## src/rtl/kv_pkg.sv

```systemverilog
// Shared widths and types for the key-value store datapath.
// Used by the hash generator and the table controller.
package kv_pkg;

    localparam int unsigned KEY_W              = 32;
    localparam int unsigned HASH_W             = 32;
    localparam int unsigned DEFAULT_TABLE_SIZE = 11;

    typedef logic [KEY_W-1:0]  key_t;
    typedef logic [HASH_W-1:0] hash_t;

endpackage

```

## src/rtl/hash_divmod.sv

```systemverilog
// Combinational unsigned divide/modulo of a 32-bit value by a constant.
// The divisor is fixed at elaboration, so synthesis reduces it to constant logic.
module hash_divmod
    import kv_pkg::*;
#(
    parameter int unsigned DIVISOR = DEFAULT_TABLE_SIZE
) (
    input  logic [KEY_W-1:0] i_dividend,
    output logic [KEY_W-1:0] o_quot,
    output logic [KEY_W-1:0] o_rem
);

    localparam logic [KEY_W-1:0] W_DIV = KEY_W'(DIVISOR);

    always_comb begin
        o_quot = i_dividend / W_DIV;
        o_rem  = i_dividend % W_DIV;
    end

endmodule

```

## src/rtl/hash_func.sv

```systemverilog
// Cuckoo-table dual index generator: primary and alternate bucket for each key.
// One register stage after a constant divide/modulo chain; outputs come only from flops.
module hash_func
    import kv_pkg::*;
#(
    parameter int unsigned TABLE_SIZE = DEFAULT_TABLE_SIZE
) (
    input  logic              clk,
    input  logic              rst_n,
    input  logic              key_valid,
    input  logic [KEY_W-1:0]  key,
    output logic [HASH_W-1:0] hash1,
    output logic [HASH_W-1:0] hash2,
    output logic              hash_valid
);

    generate
        if (TABLE_SIZE < 2 || TABLE_SIZE > 65535) begin : g_bad_table_size
            $error("hash_func: TABLE_SIZE must lie in 2..65535");
        end
    endgenerate

    key_t  w_q1;
    key_t  w_rem1;
    key_t  w_rem2;
    key_t  w_q2_unused;

    hash_t r_hash1_p1;
    hash_t r_hash2_p1;
    logic  r_vld_p1;

    // Second stage divides the first quotient, giving an index independent of hash1.
    hash_divmod #(.DIVISOR(TABLE_SIZE)) u_div_key (
        .i_dividend (key),
        .o_quot     (w_q1),
        .o_rem      (w_rem1)
    );

    hash_divmod #(.DIVISOR(TABLE_SIZE)) u_div_quot (
        .i_dividend (w_q1),
        .o_quot     (w_q2_unused),
        .o_rem      (w_rem2)
    );

    // p0 -> p1: indices load on accepted keys and hold otherwise
    always_ff @(posedge clk) begin
        if (!rst_n) begin
            r_hash1_p1 <= '0;
            r_hash2_p1 <= '0;
            r_vld_p1   <= 1'b0;
        end else begin
            r_vld_p1 <= key_valid;
            if (key_valid) begin
                r_hash1_p1 <= w_rem1;
                r_hash2_p1 <= w_rem2;
            end
        end
    end

    assign hash1      = r_hash1_p1;
    assign hash2      = r_hash2_p1;
    assign hash_valid = r_vld_p1;

endmodule

```

## config.mk

```make
export PLATFORM = asap7
export DESIGN_NAME = hash_func
export DESIGN_NICKNAME = d
export VERILOG_FILES = /design/src/rtl/kv_pkg.sv /design/src/rtl/hash_divmod.sv /design/src/rtl/hash_func.sv
export SDC_FILE = /design/constraint.sdc
export NUM_CORES = 1
export LEC_CHECK = 0
export BUFFER_PORTS_ARGS = -buffer_cell BUFx2_ASAP7_75t_R
export CAP_MARGIN = 20
export CORE_UTILIZATION = 55
export CORNER = TC
export DETAILED_ROUTE_END_ITERATION = 8
export PLACE_DENSITY = 0.82
export SYNTH_ARGS = -nofsm -noshare
export SYNTH_HDL_FRONTEND = slang
export SYNTH_SLANG_ARGS = --single-unit
```

## constraint.sdc

```tcl
# times in ps, capacitances in fF
create_clock -name clk -period 2700 [get_ports clk]
set_input_delay 135 -clock clk [delete_from_list [all_inputs] [get_ports clk]]
set_output_delay 135 -clock clk [all_outputs]
set_load 1 [all_outputs]
```

=== After elaboration in Yosys (flattened, before gate mapping) ===
Index checks and enable logic that the tools add are counted.

* Word-level logic and storage cells: 6
* Output and inout port bits: 65
* Bits in registers: 65
* Input port bits: 35

* Divide/modulo/power cells: 3

{| class="wikitable"
|+ Operators with widths
! cell !! number
|-
| remainder unit 32 x 4 -> 32 bit, second input constant || 2
|-
| divider 32 x 4 -> 32 bit, second input constant || 1
|}

=== Logic depth before layout (Yosys ltp) ===
Gate-level depths: netlist (run 1).

* Depth after elaboration: 2
* Depth in mapped cells: 74
* Mapped depth without buffers: 56

=== Modules after synthesis ===
Synthesis (run 1) repeated with hierarchy kept, for this count alone.

* Cells, all modules: 2578
* Area total of the unflattened synthesis: 283.260 µm²

{| class="wikitable"
|+ By module, submodules not included
! module !! area each (µm²) !! cells each !! seq. area each (µm²) !! instances
|-
| hash_divmod || 120.533 || 1117 || 0.000 || 2
|-
| hash_func || 42.195 || 344 || 18.954 || 1
|}

=== Worst setup path before layout (run 1) ===
OpenSTA, ideal clock, no wires.

* Path type: input-to-reg
* Start: in key[28]
* End: reg r_hash2_p1[3] (netlist: hash2[3])
* Stages on the path: 66
* Required time: 2681.7 ps
* Arrival time: 2271.2 ps
* Library setup time: 18.3 ps
* Path buffers: 10
* Setup slack: 410.5 ps
* Cell sequence: BUFx6f -> AND2x4 -> OR3x1 -> OR2x2 -> OA211x2 -> AND3x1 -> BUFx6f -> OA21x2 -> OA33x2 -> XNOR2x1 -> OA211x2 -> OA31x2 -> AO221x2 -> AND3x1 -> BUFx6f -> AO22x2 -> OR5x1 -> AO32x1 -> [30 not listed] -> BUFx4f -> OAI21x1 -> AND4x1 -> AO31x2 -> BUFx3 -> OR3x1 -> OA21x2 -> NAND2x1 -> OR5x1 -> NAND2x1 -> AO32x1 -> AO211x2 -> AOI221x1 -> OA211x2 -> AOI21x1 -> OA211x2 -> AO21x1 -> OA21x2

* Cells in the longest elaborated chain, start to end: 2

{| class="wikitable"
|+ Ends and longest elaborated chain
! item !! line !! RTL
|-
| start, declared || hash_func.sv:11 || <nowiki>input logic [KEY_W-1:0] key,</nowiki>
|-
| divider 32 x 4 -> 32 bit || hash_divmod.sv:16 || <nowiki>o_quot = i_dividend / W_DIV;</nowiki>
|-
| remainder unit 32 x 4 -> 32 bit || hash_divmod.sv:17 || <nowiki>o_rem = i_dividend % W_DIV;</nowiki>
|-
| end signal, assigned || hash_func.sv:55 || <nowiki>r_hash2_p1 <= w_rem2;</nowiki>
|-
| end, declared || hash_func.sv:29 || <nowiki>hash_t r_hash2_p1;</nowiki>
|}

No other way between the ends.
A chain may end at the register's enable or synchronous reset.

=== Worst setup path after layout (run 1) ===
* Start: in key[30]
* End: reg r_hash2_p1[2] (netlist: hash2[2])

Same word-level chain as after synthesis.

==> summary.md, run 1 <==
| Metric | Value |
|---|---|
| Fin nets | `1,717` |
| # diodes | `0` |
| Critical Path Sink | `hash2[2]$_SDFFE_PN0P_` |
| Worst setup path startpoint | `key[30]` |
| Vias per std cell | `9.37` |
| Final setup fails | `0` |
| Top cells by area, synth | `AO21x1, NAND2x1, OA21x2, AND2x2, AND3x1` |
| Fin. Hold Viols | `0` |
| Worst Setup Path Type | `in2reg` |
| Post-synthesis sequential area ratio | `1.37%` |
| TritonCTS Sinks | `9` |
| Largest net degree at the start of global routing | `24` |
| Die H | `20.7 µm` |
| GRT Overall Usage | `10.2%` |
| Worst-path fanout max | `22` |
| Final worst setup slack | `107 ps` |
| Slew HR | `58.0%` |
| Yosys warns | `1` |
| Mapped cell area | `191 µm²` |
| Reg-to-reg critical path startpoint | `hash2[2]$_SDFFE_PN0P_` |
| Dpl hpwl | `3.06 mm` |
| Share of cells above drive strength 1 | `32.2%` |
| Length of routed M4 wiring | `338 µm` |
| WP data required | `2735 ps` |
| Reg2reg end | `hash2[2]$_SDFFE_PN0P_` |
| Synth Flop Type | `DFFHQNx1` |
| CTS max path bufs | `2` |
| Setup TNS | `0 ps` |
| Tcrit/Tclk final | `96.0%` |
| Worst skew pair latency | `47 ps` |
| Initial core utilization | `56.0%` |
| Post-route ant nets | `0` |
| M3 Wirelength | `2.13 mm` |
| Reg2Reg Depth | `3` |
| Top Ports | `100` |
| First-pass GRT wire length | `6.44 mm` |
| Skew final | `0 ps` |
| Count leader, synth | `AO21x1` |
| Critical Path End Type | `register` |
| Actual slew at the worst max-slew pin | `134 ps` |
| Number of max-cap violations | `0` |
| Syn-to-layout area delta | `-1.96%` |
| Async SR Flop Fraction | `0%` |
| RSZ-0062 raised after global routing | `false` |
| Wire length per cell | `2.13 µm` |
| GR Overflow Total | `0` |
| Die X | `20.7 µm` |
| PostCTS Resize Cnt | `0` |
| Inserted Clock Buffers | `3` |
| Pre-CTS WS | `82.7 ps` |
| Data arrival, critical path | `2629 ps` |
| Max-slew violations | `0` |
| Port Buffers | `43` |
| Core Area | `342 µm²` |
| GP Congestion | `0.592` |
| Fillers | `1,753` |
| Worst Setup Start Kind | `input pin` |
| Drt first pass iters | `4` |
| M2 WL | `1.33 mm` |
| Top cell type by total area after synthesis | `AO21x1` |
| CTS tree | `built` |
| Die area | `427 µm²` |
| Share of the synthesized area in the top cell type | `7.81%` |
| Hold-fix buffers at CTS | `0` |
| CP max-delay cell | `NAND2x1` |
| Fmax | `0.386 GHz` |
| Iteration-0 DRC Markers | `428` |
| FF-to-FF setup slack | `2582 ps` |
| Via Count | `17,000` |
| Max incr delay on CP | `84 ps` |
| Outcome | `finished clean` |
| Post-synthesis cell type count | `54` |
| DRC viols | `0` |
| H-Tree Depth | `1` |
| Synthesized netlist cell count | `1,744` |
| CTS root buffer | `BUFx4` |
| Post-synth top cells | `AO21x1, NAND2x1, AND2x2` |
| Cell row count | `68` |
| Min Tclk post-route | `2593 ps` |
| Number of global-route vias before repair | `14,900` |
| Worst Hold Class | `reg2reg` |
| Synth Register Bits | `9` |
| Clock slew at reported path FFs | `14 ps` |
| Drt total wl | `3.87 mm` |
| Syn Area/Cell | `0.110 µm²` |
| Post-CTS Setup Repair Bufs | `0` |
==> metal layers <==
layer | GRT usage (%) | part of all wire (%) | vias to the layer above
M1 | - | - | 6608
M2 | 23.1 | 34 | 9137
M3 | 23.5 | 55 | 1176
M4 | 0.862 | 8.7 | 99
M5 | 1.11 | 1.9 | 0
M6 | 0 | 0 | 0
M7 | 0 | 0 | -
==> placed cells by master, fill, tap and decap left out, types with 13 or more instances in the layout <==
master    Yosys  final
OA211x2      66     66
AO22x1       19     19
OR4x1        43     43
NOR3x1       17     17
TIELOx1       1     56
AO21x1      171    171
AND3x1      108    108
AND2x2      123    123
AND4x1       51     51
XNOR2x2      31     31
NAND3x1      17     17
BUFx2       122     44
OAI22x1      13     13
OAI21x1      66     66
NAND2x1     126    126
AO31x2       23     23
OR2x2        30     30
OR5x1        14     14
AOI221x1     25     25
INVx1        64     64
OR3x1        91     91
AOI211x1     29     29
AO221x1      45     45
OA31x2       25     25
AOI21x1      62     62
AO211x2      29     29
NOR2x1       35     35
AO32x1       35     35
OA21x2      108    108
OA22x2       14     14
AOI22x1      31     31
==> per-stage QoR <==
stage / util (%) / hold WS (ps) / instances / cell area [µm²]
5_1_grt: 54.9 / 73.0 / 1817 / 188
2_1_floorplan: - / 67.5 / 1799 / 194
6_report: 54.9 / 66.8 / 1817 / 188
3_5_place_dp: 54.8 / 66.9 / 1813 / 187
4_1_cts: 54.9 / 67.3 / 1817 / 188
3_3_place_gp: 54.8 / 66.3 / 1813 / 187
==> registers in the layout, summed over array words and instances, names as in the netlist <==
name        cells
hash2           4
hash_valid      1
hash1           4
==> worst max-delay path: cells and delay by family <==
kind | cells | cell delay, ps
xor+xnor | 1 | 46
buf+inv | 2 | 109
fa+ha+maj | 1 | 41
compound gates | 35 | 1465
simple gates | 18 | 806
==> worst min-delay path by stage <==
stage,start,endpoint,cells after the start
2_1_floorplan,hash2[0]$_SDFFE_PN0P_,hash2[0]$_SDFFE_PN0P_,3
3_3_place_gp,hash2[0]$_SDFFE_PN0P_,hash2[0]$_SDFFE_PN0P_,3
3_5_place_dp,hash2[0]$_SDFFE_PN0P_,hash2[0]$_SDFFE_PN0P_,3
4_1_cts,hash2[0]$_SDFFE_PN0P_,hash2[0]$_SDFFE_PN0P_,3
5_1_grt,hash2[0]$_SDFFE_PN0P_,hash2[0]$_SDFFE_PN0P_,3
6_report,hash2[0]$_SDFFE_PN0P_,hash2[0]$_SDFFE_PN0P_,3
==> logic make-up after synthesis <==
| family | Yosys count | share of synthesized area (%) |
|---|---|---|
| adder cells (fa/ha/maj) | 9 | 0.617 |
| buffers and inverters | 230 | 8.62 |
| flip-flops | 9 | 1.37 |
| other | 1 | 0.0228 |
| XOR/XNOR | 35 | 2.94 |
| AND/OR/NAND/NOR | 680 | 33.8 |
| AO/OA/AOI/OAI | 780 | 52.7 |
==> final cells by class <==
type / count / area (µm²) / area share [%]
clock buffers: 4 / 0.379 / 0.202
inverters: 65 / 2.86 / 1.52
multi-input cells: 1504 / 172 / 91.8
flip-flops and latches: 9 / 2.62 / 1.40
well taps: 136 / 3.97 / 2.11
tie cells: 56 / 2.45 / 1.30
repair buffers: 43 / 3.13 / 1.67
Power of run 1 is left out: the tool's default activity adds up to more than one toggle a clock period on the data nets, which glitch-free logic cannot reach.
==> inputs of run 2 (changes only) <==
- CORE_UTILIZATION: 55 -> 48
- PLACE_DENSITY: 0.82 -> 0.75
==> summary.md, run 2 (same netlist as run 1, synthesis figures left out) <==
| Metric | Value |
|---|---|
| Fin. Hold Viols | `0 (unchanged)` |
| Outcome | `finished clean` |
| CTS max path bufs | `2 (unchanged)` |
| Post-route ant nets | `0 (unchanged)` |
| WP data required | `2735 ps (about the same)` |
| GP Congestion | `0.591 (-0.20%)` |
| Worst-path fanout max | `22 (unchanged)` |
| Fillers | `2,018 (+15%)` |
| PostCTS Resize Cnt | `0 (unchanged)` |
| Worst Hold Depth | `3 (unchanged)` |
| Hold-fix buffers at CTS | `0 (unchanged)` |
| Number of global-route vias before repair | `14,600 (-1.7%)` |
| Die area | `483 µm² (+13%)` |
| RSZ-0062 raised after global routing | `false` |
| Iteration-0 DRC Markers | `549 (+28%)` |
| DRC viols | `0 (unchanged)` |
| Core Area | `393 µm² (+15%)` |
| Commonest non-fill, non-tap cell in the layout | `AO21x1` |
| # diodes | `0 (unchanged)` |
| H-Tree Depth | `1 (unchanged)` |
| Vias per std cell | `9.31 (-0.65%)` |
| Dpl hpwl | `3.07 mm (+0.60%)` |
| Worst Setup Path Type | `in2reg` |
| Worst min-delay path endpoint | `hash2[0]$_SDFFE_PN0P_` |
| FF-to-FF setup slack | `2583 ps (about the same)` |
| Slew HR | `58.7% (+0.73 points)` |
| CP max-delay cell | `NAND2x1` |
| Most frequent cells in the layout | `AO21x1, NAND2x1, AND2x2` |
| Worst Hold Class | `reg2reg` |
| Actual slew at the worst max-slew pin | `132 ps (-2.33 ps)` |
| Fin nets | `1,717 (unchanged)` |
| Crit path max-delay family | `compound AO/OA/AOI/OAI gates` |
| Final setup fails | `0 (unchanged)` |
| Initial core utilization | `48.8% (-7.2 points)` |
| Die X | `22.0 µm (+6.4%)` |
| Post-CTS Setup Repair Bufs | `0 (unchanged)` |
| Cell row count | `73 (+7.4%)` |
| Reg-to-reg critical path startpoint | `hash2[3]$_SDFFE_PN0P_` |
| Drt first pass iters | `4 (unchanged)` |
| Critical Path End Type | `register` |
| Syn-to-layout area delta | `-1.81%` |
| Clock slew at reported path FFs | `14 ps (about the same)` |
| Worst Setup Start Kind | `input pin` |
| Drt total wl | `3.90 mm (+0.85%)` |
| Worst Path Buf+Inv | `2 (unchanged)` |
| Setup TNS | `0 ps (unchanged)` |
| Die H | `22.0 µm (+6.4%)` |
| Via Count | `17,000 (-0.11%)` |
| Share of cells above drive strength 1 | `32.2% (unchanged)` |
| Worst skew pair latency | `46 ps (about the same)` |
| Wire length per cell | `2.14 µm (+0.30%)` |
| Reg2Reg Depth | `3 (unchanged)` |
| Min Tclk post-route | `2604 ps (+10.7 ps)` |
| Data arrival, critical path | `2639 ps (+11 ps)` |
| Max-slew violations | `0 (unchanged)` |
| GR Overflow Total | `0 (unchanged)` |
| Largest net degree at the start of global routing | `24 (unchanged)` |
| Reg2reg end | `hash2[3]$_SDFFE_PN0P_` |
| Tcrit/Tclk final | `96.4% (+0.40 points)` |
| GRT Overall Usage | `9.15% (-1.1 points)` |
| TritonCTS Sinks | `9 (unchanged)` |
| Top Ports | `100 (unchanged)` |
| Worst Min Path Start | `hash2[0]$_SDFFE_PN0P_` |
| Max incr delay on CP | `85 ps (about the same)` |
| Cell seen most often among critical-path stages | `AO21x1` |
| CTS tree | `built` |
| CTS root buffer | `BUFx4` |
| Fmax | `0.384 GHz (-0.41%)` |
| Port Buffers | `43 (unchanged)` |
| Number of max-cap violations | `0 (unchanged)` |
| Inserted Clock Buffers | `3 (unchanged)` |
| Skew final | `0 ps (unchanged)` |
| First-pass GRT wire length | `6.47 mm (+0.42%)` |
run 2: cell counts in the layout (fill, tap and decap cells not counted):
Identical to the previous run, type by type.
run 2: worst register-to-register path: cells and delay by family (launching register included):
| kind | cells | stage delay (ps) |
|---|---|---|
| compound gates | 2 | 44 |
| flops | 1 | 48 |
| buf+inv | 1 | 15 |
run 2: how the worst max path moves through the flow:
stage | cells after the start | slack, ps | from | to
global placement | 57 | 125 | key[30] | hash2[3]$_SDFFE_PN0P_
detailed placement | 57 | 78 | key[30] | hash2[3]$_SDFFE_PN0P_
global route | 57 | 31 | key[30] | hash2[3]$_SDFFE_PN0P_
finish | 57 | 96 | key[30] | hash2[3]$_SDFFE_PN0P_
floorplan | 66 | 410 | key[28] | hash2[3]$_SDFFE_PN0P_
CTS | 57 | 128 | key[30] | hash2[3]$_SDFFE_PN0P_
run 2: metrics by stage:
| stage | hold WS [ps] | setup WS [ps] | cells | utilization (%) | area [µm²] |
|---|---|---|---|---|---|
| 2_1_floorplan | 67.5 | 410 | 1799 | - | 194 |
| 4_1_cts | 67.5 | 128 | 1827 | 47.9 | 188 |
| 6_report | 67.0 | 96.0 | 1827 | 47.9 | 188 |
| 3_3_place_gp | 66.7 | 125 | 1823 | 47.8 | 188 |
| 5_1_grt | 70.7 | 30.8 | 1827 | 47.9 | 188 |
| 3_5_place_dp | 67.4 | 78.0 | 1823 | 47.8 | 188 |
run 2: per-layer routing:
metal  GRT usage, %  wire, µm  up-vias
M1                -         -     6608
M2             21.2      1400     9232
M3             20.5      2100     1066
M4             1.05       339       96
M5            0.853        70        0
M6                0         0        0
M7                0         0        -
run 2: cell type report:
class	count	area, µm²	share of cell area [%]
clock buffers	4	0.379	0.202
inverters	65	2.86	1.52
multi-input cells	1504	172	91.6
flip-flops and latches	9	2.62	1.40
well taps	146	4.26	2.26
tie cells	56	2.45	1.30
repair buffers	43	3.13	1.67
Power of run 2 is left out for the same reason.
==> inputs of run 3 (changes only) <==
- ABC_AREA: not set -> 1
- CAP_MARGIN: 20 -> 40
- TNS_END_PERCENT: not set -> 5
==> summary.md, run 3 <==
| Metric | Value |
|---|---|
| Synth Flop Type | `DFFHQNx1` |
| Synthesized netlist cell count | `1,736 (-0.46%)` |
| Via Count | `15,200 (-11%)` |
| Post-route ant nets | `0 (unchanged)` |
| Drt total wl | `3.47 mm (-11%)` |
| GRT busiest layer | `M2` |
| CTS tree | `built` |
| Post-synthesis cell type count | `32 (-41%)` |
| Final Non-Filler Cells | `2,269 (+24%)` |
| Compound-Gate Fraction of Synth Area | `43.3% (-9.3 points)` |
| Worst-path fanout max | `7 (-68%)` |
| Slew HR | `77.3% (+19 points)` |
| WP data required | `2735 ps (about the same)` |
| Drt first pass iters | `4 (unchanged)` |
| First-pass GRT wire length | `5.59 mm (-14%)` |
| Data arrival, critical path | `2705 ps (+66 ps)` |
| CP max-delay cell | `OR5x1` |
| Largest family of logic cells by synthesized area | `compound AO/OA/AOI/OAI gates` |
| TritonCTS Sinks | `9 (unchanged)` |
| Syn-to-layout area delta | `23.3%` |
| Simple-Gate Fraction of Synth Area | `40.6% (+6.9 points)` |
| M4 GRT Util | `0.498% (-0.56 points)` |
| Port Buffers | `43 (unchanged)` |
| Initial core utilization | `48.6% (-0.12 points)` |
| Placed instance count | `2,061 (+13%)` |
| Final hold slack | `66.8 ps (-0.179 ps)` |
| Synth Register Bits | `9 (unchanged)` |
| RSZ-0062 raised after global routing | `true` |
| Top Ports | `100 (unchanged)` |
| Cell seen most often among critical-path stages | `OAI21x1` |
| Hold-fix buffers at CTS | `0 (unchanged)` |
| Global routing M3 resource utilization | `19.8% (-0.68 points)` |
| GP Congestion | `0.571 (-3.3%)` |
| Dpl hpwl | `2.77 mm (-9.9%)` |
| Outcome | `finished clean` |
| Worst skew pair latency | `47 ps (about the same)` |
| Post-synthesis sequential area ratio | `1.50% (+0.13 points)` |
| Skew final | `0 ps (unchanged)` |
| Fin. Hold Viols | `0 (unchanged)` |
| Critical Path End Type | `register` |
| Worst Hold Class | `reg2reg` |
| Iteration-0 DRC Markers | `141 (-74%)` |
| Worst Setup Start Kind | `input pin` |
| Final setup fails | `0 (unchanged)` |
| # diodes | `0 (unchanged)` |
| Die area | `444 µm² (-8.0%)` |
| Vias per std cell | `6.70 (-28%)` |
| Actual slew at the worst max-slew pin | `72.5 ps (-59.6 ps)` |
| H-Tree Depth | `1 (unchanged)` |
| Tcrit/Tclk final | `98.9% (+2.5 points)` |
| Fillers | `1,758 (-13%)` |
| GRT Overall Usage | `8.68% (-0.47 points)` |
| Adder-Cell Fraction of Synth Area | `0% (-0.62 points)` |
| Fin nets | `2,165 (+26%)` |
| Fmax | `0.374 GHz (-2.5%)` |
| Worst Setup Path Type | `in2reg` |
| Async SR Flop Fraction | `0% (unchanged)` |
| Post-synth top cells | `NAND2x1, OAI21x1, AOI21x1` |
| Max-slew violations | `0 (unchanged)` |
| Most frequent cells in the layout | `BUFx3, OAI21x1, NAND2x1` |
| Die X | `21.1 µm (-4.1%)` |
| CTS max path bufs | `2 (unchanged)` |
| Count leader, synth | `NAND2x1` |
| Inserted Clock Buffers | `3 (unchanged)` |
| Clock slew at reported path FFs | `14 ps (about the same)` |
| Commonest non-fill, non-tap cell in the layout | `BUFx3` |
| M2 Use GR | `19.9% (-1.3 points)` |
| Setup TNS | `0 ps (unchanged)` |
| Wire length per cell | `1.53 µm (-28%)` |
| CTS root buffer | `BUFx4` |
| Top cell type by total area after synthesis | `OAI21x1` |
| Largest net degree at the start of global routing | `10 (-58%)` |
| Die H | `21.1 µm (-4.1%)` |
| Xor/xnor share of the synthesized area | `5.98% (+3.0 points)` |
| Top cells by area, synth | `OAI21x1, AOI21x1, NAND2x1, NOR2x1, XOR2x2` |
| Number of max-cap violations | `0 (unchanged)` |
| Number of global-route vias before repair | `13,800 (-5.6%)` |
| Mapped cell area | `175 µm² (-8.8%)` |
| Core Area | `359 µm² (-8.5%)` |
| Cell row count | `70 (-4.1%)` |
| Yosys warns | `1 (unchanged)` |
| Max incr delay on CP | `51 ps (-34 ps)` |
| Share of cells above drive strength 1 | `28.3% (-3.9 points)` |
| DRC viols | `0 (unchanged)` |
| GR Overflow Total | `0 (unchanged)` |
| Syn Area/Cell | `0.101 µm² (-8.3%)` |
| Share of the synthesized area in the top cell type | `20.6% (+13 points)` |
| Min Tclk post-route | `2671 ps (+66.6 ps)` |
[run 3: cell types whose count changed in the layout (fill, tap and decap cells not counted), moves of 94 or more]
cell     before  now
AND3x1      108    3
NAND2x1     126  299
OA21x2      108   14
OAI21x1      66  309
BUFx3         0  333
AOI21x1      62  284
NOR2x1       35  258
AND2x2      123   15
INVx1        64  187
AO21x1      171   19
[run 3: final timing paths]
kind                         start  cells after the start  slack, ps               endpoint
max                        key[28]                    108         29  hash2[0]$_SDFFE_PN0P_
max reg2reg  hash1[2]$_SDFFE_PN0P_                      3       2583  hash1[2]$_SDFFE_PN0P_
min reg2reg  hash2[3]$_SDFFE_PN0P_                      2         67  hash2[3]$_SDFFE_PN0P_
min          hash2[3]$_SDFFE_PN0P_                      2         67  hash2[3]$_SDFFE_PN0P_
[run 3: per-stage QoR]
stage               util, %  instance area [µm²]  setup slack [ps]
floorplan                 -                  177              -306
global placement       53.8                  193             -93.6
detailed placement     53.8                  193              -145
CTS                    55.6                  200             0.189
global route           60.0                  216             -86.3
finish                 60.0                  216              29.5
[run 3: critical path, delay by kind of cell]
family	cells	cell delay [ps]
AOI/OAI and AO/OA	47	1150
and+or+nand+nor	37	802
buffers and inverters	20	470
xor gates and xnor gates	4	118
[run 3: timing repair]
| action | in CTS | in global routing |
|---|---|---|
| endpoints found under the hold margin | 0 | 0 |
| gates resized for setup | 17 | 50 |
| endpoints found under the setup margin | 8 | 8 |
| pin swaps | 36 | 191 |
| gates cloned | 0 | 0 |
| setup buffers | 57 | 147 |
[run 3: final cells by class]
type | instances | area, µm² | area share (%)
multi-input cells | 1437 | 160 | 74.1
repair buffers | 402 | 36.1 | 16.7
flip-flops and latches | 9 | 2.62 | 1.22
clock buffers | 4 | 0.379 | 0.176
inverters | 221 | 10.2 | 4.73
well taps | 140 | 4.08 | 1.89
tie cells | 56 | 2.45 | 1.14
[run 3: logic make-up (layout without fill, tap and decap cells)]
logic type	after synthesis	in the layout
xor+xnor	65	65
buf+inv	289	627
simple gates	726	726
other cells	1	56
flops	9	9
compound gates	646	646
[run 3: layer usage]
layer  up-vias  wire [µm]  part of all wire, %
M6           0          0                    0
M2        8189       1290                   37
M5           0         67                  1.9
M7           -          0                    0
M4          85        169                  4.9
M3         528       1950                   56
M1        6406          -                    -
Power of run 3 is left out for the same reason.
